[src/rtl/dma_pkg.sv]
// dma_pkg
// Shared declarations for the DMA bus responder:
//   - hold_state_e : hold-acknowledge FSM state encoding
//   - DMA_MEM_AW_DEFAULT / DMA_BASE_ADDR_DEFAULT : default geometry of the
//     memory window (index width and first 16-bit address).
package dma_pkg;

  localparam int          DMA_MEM_AW_DEFAULT    = 8;
  localparam logic [15:0] DMA_BASE_ADDR_DEFAULT = 16'h0000;

  typedef enum logic [1:0] {
    ST_IDLE     = 2'd0,
    ST_WAIT_CPU = 2'd1,
    ST_GRANT    = 2'd2,
    ST_RELEASE  = 2'd3
  } hold_state_e;

endpackage

[src/rtl/dma_bus_responder_if.sv]
// dma_bus_responder_if
// Bus bundle between a DMA controller (master) and the memory responder
// (slave).
//   HRQ/HLDA         : hold request / hold acknowledge
//   CPU_BUSY         : host CPU bus cycle in progress
//   AEN, ADSTB       : DMA address enable, upper-address strobe
//   ADDR_U, ADDR_L   : address bits A7-A4 and A3-A0
//   MEMR_N, MEMW_N   : active-low memory read / write strobes
//   DB_IN            : data bus as sampled by the responder
//   DB_OUT, DB_OE    : read data and its drive enable
//   EOP_OUT_N        : end-of-process pull (1 = released)
//   ERR              : sticky protocol error
interface dma_bus_responder_if;
  logic       HRQ;
  logic       HLDA;
  logic       CPU_BUSY;
  logic       AEN;
  logic       ADSTB;
  logic [3:0] ADDR_U;
  logic [3:0] ADDR_L;
  logic       MEMR_N;
  logic       MEMW_N;
  logic [7:0] DB_IN;
  logic [7:0] DB_OUT;
  logic       DB_OE;
  logic       EOP_OUT_N;
  logic       ERR;

  modport master (
    output HRQ, CPU_BUSY, AEN, ADSTB, ADDR_U, ADDR_L, MEMR_N, MEMW_N, DB_IN,
    input  HLDA, DB_OUT, DB_OE, EOP_OUT_N, ERR
  );

  modport slave (
    input  HRQ, CPU_BUSY, AEN, ADSTB, ADDR_U, ADDR_L, MEMR_N, MEMW_N, DB_IN,
    output HLDA, DB_OUT, DB_OE, EOP_OUT_N, ERR
  );
endinterface

[src/rtl/dma_resp_mem.sv]
// dma_resp_mem
// Byte-wide storage of 2**AW entries: synchronous write, registered read.
// The array itself is never reset; only the read-data register is cleared.
// Ports:
//   CLK, RESET : clock and synchronous active-high reset (read register only)
//   we_i       : write enable, wdata_i stored at addr_i on the rising edge
//   re_i       : read enable, mem[addr_i] captured into rdata_o
//   addr_i     : entry index
//   wdata_i    : write data
//   rdata_o    : registered read data
module dma_resp_mem #(
  parameter int AW = 8
) (
  input  logic          CLK,
  input  logic          RESET,
  input  logic          we_i,
  input  logic          re_i,
  input  logic [AW-1:0] addr_i,
  input  logic [7:0]    wdata_i,
  output logic [7:0]    rdata_o
);

  logic [7:0] mem_q [0:(2**AW)-1];
  logic [7:0] rdata_q;

  // Storage array write port
  always_ff @(posedge CLK) begin
    if (we_i) begin
      mem_q[addr_i] <= wdata_i;
    end
  end

  // Registered read port
  always_ff @(posedge CLK) begin
    if (RESET) begin
      rdata_q <= 8'h00;
    end else if (re_i) begin
      rdata_q <= mem_q[addr_i];
    end
  end

  assign rdata_o = rdata_q;

endmodule

[src/rtl/dma_bus_responder.sv]
// dma_bus_responder
// Memory-side responder for an 8237-style DMA bus. It grants the bus hold
// (HLDA) once the host CPU is idle, latches the upper address byte on ADSTB,
// and serves qualified reads/writes against a byte memory window starting at
// BASE_ADDR.
// Ports:
//   CLK   : clock, all state updates on the rising edge
//   RESET : synchronous active-high reset
//   bus   : dma_bus_responder_if.slave (handshake, address, strobes, data)
// Configuration macro:
//   DMA_RESP_BOUNDS_EN : when defined, qualified accesses outside the window
//                        are suppressed and EOP_OUT_N pulses low for one
//                        cycle; otherwise addresses wrap within the window.
module dma_bus_responder
  import dma_pkg::*;
#(
  parameter int          MEM_AW    = DMA_MEM_AW_DEFAULT,
  parameter logic [15:0] BASE_ADDR = DMA_BASE_ADDR_DEFAULT
) (
  input logic                 CLK,
  input logic                 RESET,
  dma_bus_responder_if.slave  bus
);

  hold_state_e       state_q;
  logic              hlda_q;
  logic [7:0]        upper_q;
  logic              db_oe_q;
  logic              err_q;
  logic              eop_n_q;
  logic              memw_seen_q;   // qualified write strobe was low last cycle

  logic [15:0]       addr_s;
  logic [MEM_AW-1:0] mem_idx_s;
  logic              in_win_s;
  logic              qual_s;
  logic              rd_strb_s;
  logic              wr_strb_s;
  logic              conflict_s;
  logic              rd_go_s;
  logic              wr_go_s;
  logic [7:0]        rdata_s;

  assign addr_s    = {upper_q, bus.ADDR_U, bus.ADDR_L};
  // Truncation to the index width gives the wrap-around behaviour.
  assign mem_idx_s = MEM_AW'(addr_s - BASE_ADDR);

`ifdef DMA_RESP_BOUNDS_EN
  logic [16:0] offset_s;
  logic        acc_seen_q;
  logic        acc_s;
  // Addresses below BASE_ADDR borrow into bit 16 and so fail the compare.
  assign offset_s = {1'b0, addr_s} - {1'b0, BASE_ADDR};
  assign in_win_s = (offset_s < (17'd1 << MEM_AW));
  assign acc_s    = rd_strb_s | wr_strb_s;
`else
  assign in_win_s = 1'b1;
`endif

  // Accesses count only while the bus is held for DMA and AEN is high.
  assign qual_s     = hlda_q & bus.AEN;
  assign rd_strb_s  = qual_s & ~bus.MEMR_N;
  assign wr_strb_s  = qual_s & ~bus.MEMW_N;
  assign conflict_s = rd_strb_s & wr_strb_s;
  assign rd_go_s    = rd_strb_s & ~wr_strb_s & in_win_s;
  // Write only on the first qualified low cycle of a strobe.
  assign wr_go_s    = wr_strb_s & ~rd_strb_s & ~memw_seen_q & in_win_s;

  dma_resp_mem #(
    .AW (MEM_AW)
  ) u_mem (
    .CLK     (CLK),
    .RESET   (RESET),
    .we_i    (wr_go_s & ~RESET),
    .re_i    (rd_go_s & ~RESET),
    .addr_i  (mem_idx_s),
    .wdata_i (bus.DB_IN),
    .rdata_o (rdata_s)
  );

  // Hold FSM; HLDA is registered and high exactly while in GRANT
  always_ff @(posedge CLK) begin
    if (RESET) begin
      state_q <= ST_IDLE;
      hlda_q  <= 1'b0;
    end else begin
      case (state_q)
        ST_IDLE: begin
          if (bus.HRQ && !bus.CPU_BUSY) begin
            state_q <= ST_GRANT;
            hlda_q  <= 1'b1;
          end else if (bus.HRQ) begin
            state_q <= ST_WAIT_CPU;
            hlda_q  <= 1'b0;
          end else begin
            state_q <= ST_IDLE;
            hlda_q  <= 1'b0;
          end
        end
        ST_WAIT_CPU: begin
          // A withdrawn request wins over the CPU going idle.
          if (!bus.HRQ) begin
            state_q <= ST_IDLE;
            hlda_q  <= 1'b0;
          end else if (!bus.CPU_BUSY) begin
            state_q <= ST_GRANT;
            hlda_q  <= 1'b1;
          end else begin
            state_q <= ST_WAIT_CPU;
            hlda_q  <= 1'b0;
          end
        end
        ST_GRANT: begin
          if (!bus.HRQ) begin
            state_q <= ST_RELEASE;
            hlda_q  <= 1'b0;
          end else begin
            state_q <= ST_GRANT;
            hlda_q  <= 1'b1;
          end
        end
        ST_RELEASE: begin
          state_q <= ST_IDLE;
          hlda_q  <= 1'b0;
        end
        default: begin
          state_q <= ST_IDLE;
          hlda_q  <= 1'b0;
        end
      endcase
    end
  end

  // Address latch, read drive enable, error flag and strobe history
  always_ff @(posedge CLK) begin
    if (RESET) begin
      upper_q     <= 8'h00;
      db_oe_q     <= 1'b0;
      err_q       <= 1'b0;
      memw_seen_q <= 1'b0;
      eop_n_q     <= 1'b1;
`ifdef DMA_RESP_BOUNDS_EN
      acc_seen_q  <= 1'b0;
`endif
    end else begin
      if (bus.ADSTB) begin
        upper_q <= bus.DB_IN;
      end
      db_oe_q     <= rd_go_s;
      memw_seen_q <= wr_strb_s;
      if (conflict_s) begin
        err_q <= 1'b1;
      end
`ifdef DMA_RESP_BOUNDS_EN
      // One-cycle EOP pulse at the start of an out-of-window access.
      acc_seen_q <= acc_s;
      eop_n_q    <= ~(acc_s & ~acc_seen_q & ~in_win_s);
`else
      eop_n_q    <= 1'b1;
`endif
    end
  end

  assign bus.HLDA      = hlda_q;
  assign bus.DB_OE     = db_oe_q;
  assign bus.DB_OUT    = rdata_s;
  assign bus.ERR       = err_q;
  assign bus.EOP_OUT_N = eop_n_q;

endmodule

[src/flat_wrapper.sv]
// flat-port wrapper written by rule: the top's interface ports become plain ports
module dma_bus_responder_flat import dma_pkg::*;
#(
  parameter int          MEM_AW    = DMA_MEM_AW_DEFAULT,
  parameter logic [15:0] BASE_ADDR = DMA_BASE_ADDR_DEFAULT
)
  (CLK, RESET, bus_HRQ, bus_CPU_BUSY, bus_AEN, bus_ADSTB, bus_ADDR_U, bus_ADDR_L, bus_MEMR_N, bus_MEMW_N, bus_DB_IN, bus_HLDA, bus_DB_OUT, bus_DB_OE, bus_EOP_OUT_N, bus_ERR);
  dma_bus_responder_if bus_i ();
  input logic CLK;
  input logic RESET;
  input wire logic [$bits(bus_i.HRQ)-1:0] bus_HRQ;
  input wire logic [$bits(bus_i.CPU_BUSY)-1:0] bus_CPU_BUSY;
  input wire logic [$bits(bus_i.AEN)-1:0] bus_AEN;
  input wire logic [$bits(bus_i.ADSTB)-1:0] bus_ADSTB;
  input wire logic [$bits(bus_i.ADDR_U)-1:0] bus_ADDR_U;
  input wire logic [$bits(bus_i.ADDR_L)-1:0] bus_ADDR_L;
  input wire logic [$bits(bus_i.MEMR_N)-1:0] bus_MEMR_N;
  input wire logic [$bits(bus_i.MEMW_N)-1:0] bus_MEMW_N;
  input wire logic [$bits(bus_i.DB_IN)-1:0] bus_DB_IN;
  output wire logic [$bits(bus_i.HLDA)-1:0] bus_HLDA;
  output wire logic [$bits(bus_i.DB_OUT)-1:0] bus_DB_OUT;
  output wire logic [$bits(bus_i.DB_OE)-1:0] bus_DB_OE;
  output wire logic [$bits(bus_i.EOP_OUT_N)-1:0] bus_EOP_OUT_N;
  output wire logic [$bits(bus_i.ERR)-1:0] bus_ERR;
  assign bus_i.HRQ = bus_HRQ;
  assign bus_i.CPU_BUSY = bus_CPU_BUSY;
  assign bus_i.AEN = bus_AEN;
  assign bus_i.ADSTB = bus_ADSTB;
  assign bus_i.ADDR_U = bus_ADDR_U;
  assign bus_i.ADDR_L = bus_ADDR_L;
  assign bus_i.MEMR_N = bus_MEMR_N;
  assign bus_i.MEMW_N = bus_MEMW_N;
  assign bus_i.DB_IN = bus_DB_IN;
  assign bus_HLDA = bus_i.HLDA;
  assign bus_DB_OUT = bus_i.DB_OUT;
  assign bus_DB_OE = bus_i.DB_OE;
  assign bus_EOP_OUT_N = bus_i.EOP_OUT_N;
  assign bus_ERR = bus_i.ERR;
  dma_bus_responder #(.MEM_AW(MEM_AW), .BASE_ADDR(BASE_ADDR)) u_core (.CLK(CLK), .RESET(RESET), .bus(bus_i));
endmodule
[config.mk]
export PLATFORM = asap7
export DESIGN_NAME = dma_bus_responder_flat
export DESIGN_NICKNAME = d
export VERILOG_FILES = /design/src/rtl/dma_pkg.sv /design/src/rtl/dma_bus_responder_if.sv /design/src/rtl/dma_resp_mem.sv /design/src/rtl/dma_bus_responder.sv /design/src/flat_wrapper.sv
export SDC_FILE = /design/constraint.sdc
export NUM_CORES = 2
export LEC_CHECK = 0
export BUFFER_PORTS_ARGS = -buffer_cell BUFx2_ASAP7_75t_R
export CORE_MARGIN = 1
export CORE_UTILIZATION = 40
export CORNER = BC
export CTS_CLUSTER_SIZE = 40
export DETAILED_ROUTE_END_ITERATION = 16
export GPL_TIMING_DRIVEN = 1
export SYNTH_ARGS = -nofsm -noshare
export SYNTH_HDL_FRONTEND = slang
export SYNTH_SLANG_ARGS = --single-unit
[constraint.sdc]
# times in ps, capacitances in fF
create_clock -name CLK -period 290 [get_ports CLK]
set_input_delay 72.5 -clock CLK [delete_from_list [all_inputs] [get_ports CLK]]
set_output_delay 72.5 -clock CLK [all_outputs]
set_load 3 [all_outputs]
After elaboration in Yosys (flattened, before gate mapping) --
Memory sizes are Yosys's and may differ from the RTL's. A register that Yosys moved wholly into a read port is not among the register bits. Cells that the tools add are included.
Cells by class: equality and inequality tests 3, multiplexer cells 13, bitwise gates (word level) 15, reductions and logical operators 3
Operator list (count):
- 1-bit bitwise AND | 9
- 1-bit 2-to-1 mux | 8
- 2-bit case mux with 4 select lines | 1
- 2-bit 2-to-1 mux | 3
- 1-bit inverter | 6
- 2-bit == test, second input constant | 2
- 1-bit case mux with 4 select lines | 1
- 2-bit by 1-bit == test with 1-bit output, second input constant | 1
- 2-bit logical NOT | 1
- 1-bit logical AND | 1
- 1-bit logical NOT | 1
Storage, ports and cells: bits in registers 6, bits in writable memories 2048, bits of input ports 24, output and inout port bits 12, logic and storage cells 40, memories kept 1
Memories:
- u_core.u_mem.mem_q | words 256, width 8, rd ports 1, clocked after memory_dff 1, write ports 1, line dma_resp_mem.sv:23 | logic [7:0] mem_q [0:(2**AW)-1];

Depth between registers and ports, before layout --
depth after elaboration 8, mapped depth 14, depth with buffers taken out 8

Cells and area by module --
From an unflattened synthesis, not the netlist that was laid out.
Second synthesis, totals: cell total of the unflattened synthesis 11416, area total of the unflattened synthesis 1406.037 µm²
By module, submodules not included:
- dma_resp_mem | times used 1, cells each 11385, area each 1402.290 µm², sequential area each 599.530 µm²
- dma_bus_responder | times used 1, cells each 31, area each 3.747 µm², sequential area each 1.750 µm²

Worst setup path after synthesis --
Ideal clock, no wire load.
path type input to register, start point input port RESET, end point memory u_core.u_mem.mem_q[32][6], library setup time 15.1 ps, data arrival time 301.6 ps, data required time 274.9 ps, setup slack -26.7 ps, cell stages on the path 14, buffers on the path 6, cells stage by stage BUFx6f > INVx3 > AND4x1 > BUFx6f > NAND3x1 > OR3x1 > BUFx3 > OR3x2 > BUFx6f > OR2x2 > BUFx6f > BUFx6f > NAND2x1 > OA21x2
Between the ends: cells in the longest elaborated chain, start to end 4
RTL lines:
- start, declared | line flat_wrapper.sv:10 | input logic RESET;
- 1-bit inverter | line dma_bus_responder.sv:74 | .we_i (wr_go_s & ~RESET),
- 1-bit bitwise AND | line dma_bus_responder.sv:74
- 1-bit 2-to-1 mux | line dma_resp_mem.sv:28 | if (we_i) begin
- 1-bit 2-to-1 mux (not written as such) | line dma_resp_mem.sv:29 | mem_q[addr_i] <= wdata_i;
- end, declared | line dma_resp_mem.sv:23
No other way between the ends.

Worst setup path in the final report --
start point register u_core.hlda_q (netlist: u_core.bus.HLDA), end point memory u_core.u_mem.mem_q[36][4]
Between the ends: cells in the longest elaborated chain, start to end 8, elaborated cells on any way between the ends 9, classes of those cells mux (2); bitwise (7)
RTL lines:
- start, declared | line dma_bus_responder.sv:26 | logic hlda_q;
- start signal, assigned | line dma_bus_responder.sv:85 | hlda_q <= 1'b0;
- start signal, assigned | line dma_bus_responder.sv:91 | hlda_q <= 1'b1;
- start signal, assigned | line dma_bus_responder.sv:94 | hlda_q <= 1'b0;
- 1-bit bitwise AND (*) | line dma_bus_responder.sv:61 | assign qual_s = hlda_q & bus.AEN;
- 1-bit bitwise AND | line dma_bus_responder.sv:62 | assign rd_strb_s = qual_s & ~bus.MEMR_N;
- 1-bit inverter | line dma_bus_responder.sv:67 | assign wr_go_s = wr_strb_s & ~rd_strb_s & ~memw_seen_q & in_win_s;
- 1-bit bitwise AND (*) (2 in series) | line dma_bus_responder.sv:67
- 1-bit bitwise AND (*) | line dma_bus_responder.sv:74
- 1-bit 2-to-1 mux (*) | line dma_resp_mem.sv:28
- 1-bit 2-to-1 mux (not written as such) (*) | line dma_resp_mem.sv:29
Every way passes the cells marked *; elsewhere a longest branch is shown, timed or not.

==> results.md <==
* Status: finished, violations left
* Failing checks: negative setup slack
* Fill count at between 15000 and 20000
* Most frequent cell after synthesis: NAND2x1
* Routed via count at between 90000 and 100k
* WL/cell at 3.04 µm
* Cell repeated most along the worst path: BUFx6f
* Final hold vios at 0
* Hold_ws at 25.4 ps
* Clk pwr share at between 40 and 50%
* Diode count at 0
* Synth top area share at 42.0%
* Die area at roughly 3800 µm²
* Layout area overhead at 7.77%
* Cell taking the most area after synthesis: DFFHQNx1
* Main flop type after synthesis: DFFHQNx1
* WS Path Type: reg2reg
* Latest clock arrival within the worst-skew pair at between 100 and 150 ps
* Slowest cell on crit path: DFFHQNx1
* Tot GR Track Use at 10.7%
* Final cycle utilization of the critical path at 103%
* Worst Hold Class: in2reg
* Hpwl dp at 24500 µm
* VDD IR max at 11600 µV
* P_leak at 1200 nW
* Initial Util at 40.1%
* Largest net degree at the start of global routing at 67
* Max stage delay on crit path at ~38 ps
* H-tree depth at 3
* Final instance area at approximately 1500 µm²
* Max clock buf depth at 4
* Grt total ovfl at 0
* Min Tclk post-route at between 200 and 300 ps
* Layout Cells excl Fill at about 12000
* Die height at between 60 and 70 µm
* Worst slew pin tran at slightly above 200 ps
* Pwr Total at 22.6 mW
* PortBufs at 33
* Max Cap Viol at 0
* Sw power at 4.93 mW
* First-pass GRT wire length at roughly 51000 µm
* # setup viols final at ~110
* Syn. warnings at 1
* Crit path depth at 12
* CP required at between 300 and 400 ps
* Fmax at about 3300 MHz
* Initial DRC Count at between 2000 and 2500
* Io pins at 36
* Post-synth ARST share at 0%
* Clock Sinks at 2062
* # DRC at 0
* Routed wire length at 35800 µm
* Post-synthesis area per instance at around 0.13 µm²
* Syn_nets at 11200
* TritonCTS buffer count at approximately 110
* Setup WS post-layout at -8.65 ps
* Comb power frac at under 10%
* Layout cell share with drive strength beyond 1 at between 40 and 50%
* #FFs+latches synth at approximately 2100
* Buf/Inv on CP at 5
* Register area share after synthesis at between 40% and 50%
* Power Density at about 15000 nW/µm²
* Switching share of total power at between 20% and 30%
* Post-route ant nets at 0
* GPL Wtd Cong at ~0.6
* Row count at 221
* Vias in the first global route at 82900
* Vias per inst at between 8 and 9
* Post-Syn Instances at around 11000
* CTS tree: built
* Final Slew Violations at 0
* Post-layout nets at roughly 11000
* Top cells by count, synth: NAND2x1 (3128), DFFHQNx1 (2062), OA21x2 (2023), INVx1 (921), OA211x2 (882)
* Detailed Routing Iterations Pass 1 at 4
* Hold path depth at 3
* Max-slew headroom at roughly 36%
* Clk pin slew, worst setup/hold paths at around 16 ps
* CP endpoint kind: flip-flop
* Placed cell areas at roughly 1500 µm²
* Die width at ~62 µm
* Top cells by area, synth: DFFHQNx1 (42%), NAND2x1 (19%), OA21x2 (14%), OA211x2 (7.2%), BUFx2 (3.9%)
* Unrepaired setup endpoints after global routing: yes
* Design internal power at between 15 and 20 mW
* Worst Skew at 13.8 ps
* Sequential Power Share at 47.4%
* Crit path cell chain: INVx2 -> AND4x1 -> BUFx6f -> NAND3x2 -> OR3x2 -> BUFx6f -> OR3x2 -> BUFx6f -> BUFx3 -> OR2x6 -> NAND2x1 -> OA21x2
* CORE AREA at around 3600 µm²
* Distinct cells, synth at 34
* CP startpoint kind: flip-flop
* CP top delay family: simple AND/OR/NAND/NOR gates
* Reg2reg path depth at 12
* CTS Root Cell: BUFx16f
* Netlist Area Pre-Place at 1430 µm²
* CP arrival at about 380 ps
* Placed insts at 11500
* Top fanout value on the critical path at 9
per-layer routing:
layer  track usage (%)  routed length (µm)
M6                   0                   1
M5                1.27                 550
M3                21.3               17000
M7                   0                   0
M4                2.25                3550
M2                27.1               14700
repair_timing:
item | CTS | global route
endpoints found under the setup margin | 234 | 695
gates resized for setup | 34 | 268
hold buffers | 29 | 0
pin swaps | 2 | 17
endpoints found under the hold margin | 34 | 0
gates cloned | 1 | 27
setup buffers | 0 | 28
power groups by stage:
stage | Clock (mW) | Combinational [mW] | Sequential [mW]
after floorplan | 0 | 1.14 | 11.1
after global placement | 0 | 1.55 | 11.1
after detailed placement | 0 | 1.55 | 11.1
after CTS | 10.4 | 1.56 | 10.7
after global routing | 10.7 | 1.62 | 10.7
final | 10.3 | 1.57 | 10.7
registers in the layout, summed over array words and instances (netlist names):
register,flops
u_core.state_q,2
u_core.u_mem.rdata_o,8
u_core.bus.HLDA,1
u_core.u_mem.mem_q,2048
u_core.bus.DB_OE,1
u_core.bus.ERR,1
u_core.memw_seen_q,1
kinds of logic after synthesis:
kind of cell | Yosys count | share of synthesized area (%)
other cells | 1 | 0.00305
compound gates | 3326 | 25.3
simple gates | 3672 | 22.7
flops | 2062 | 42.0
buf+inv | 2081 | 10.0
tightest hold or removal path: cells and delay by family:
kind	cells	cell delay, ps
AO/OA/AOI/OAI	1	23
buffers and inverters	2	31
final timing paths:
kind / startpoint / slack [ps] / to
setup / recovery: u_core.bus.HLDA / -9 / u_core.u_mem.mem_q[36][4]
hold / removal: bus_DB_IN[6] / 25 / u_core.u_mem.mem_q[11][6]
setup reg to reg: u_core.bus.HLDA / -9 / u_core.u_mem.mem_q[36][4]
hold reg to reg: u_core.u_mem.mem_q[104][6] / 45 / u_core.u_mem.mem_q[104][6]
layout make-up:
class	instances	area [µm²]	share of cell area [%]
tap	665	19.4	1.26
inverter	923	40.5	2.63
timing repair buffer	902	107	6.91
sequential	2062	601	39.0
clock buffer	174	60.8	3.94
clock inverter	27	2.62	0.170
multi-input combinational	7011	712	46.1
tie	1	0.0437	0.00283
cell usage in the layout, fill, tap and decap left out, types with 18 or more instances in the layout:
cell type	Yosys	routed
AO21x1	156	156
OR2x4	0	31
INVx1	921	918
BUFx12f	30	29
INVx3	1	18
AND3x1	22	21
BUFx24	0	116
OR2x2	229	134
AND2x2	44	44
NAND2x2	1	278
AND4x1	91	91
BUFx2	774	71
OR3x1	55	48
OA211x2	882	882
AO33x2	71	71
OA33x2	176	176
BUFx12	0	25
DFFHQNx1	2062	2062
OR2x6	0	77
OA21x2	2023	2023
BUFx6f	138	377
OR4x1	80	80
NAND2x1	3128	2851
BUFx3	213	420
stage by stage:
step / util (%) / TNS [ps] / setup WS (ps)
finish: 43.3 / -418 / -8.65
global route: 43.3 / -2486 / -18.2
CTS: 42.7 / -273 / -6.54
detailed placement: 40.8 / -70369 / -78.7
global placement: 40.8 / -69597 / -77.4
floorplan: - / -6848 / -19.4
No activity file was read; power rests on OpenSTA's default activity.
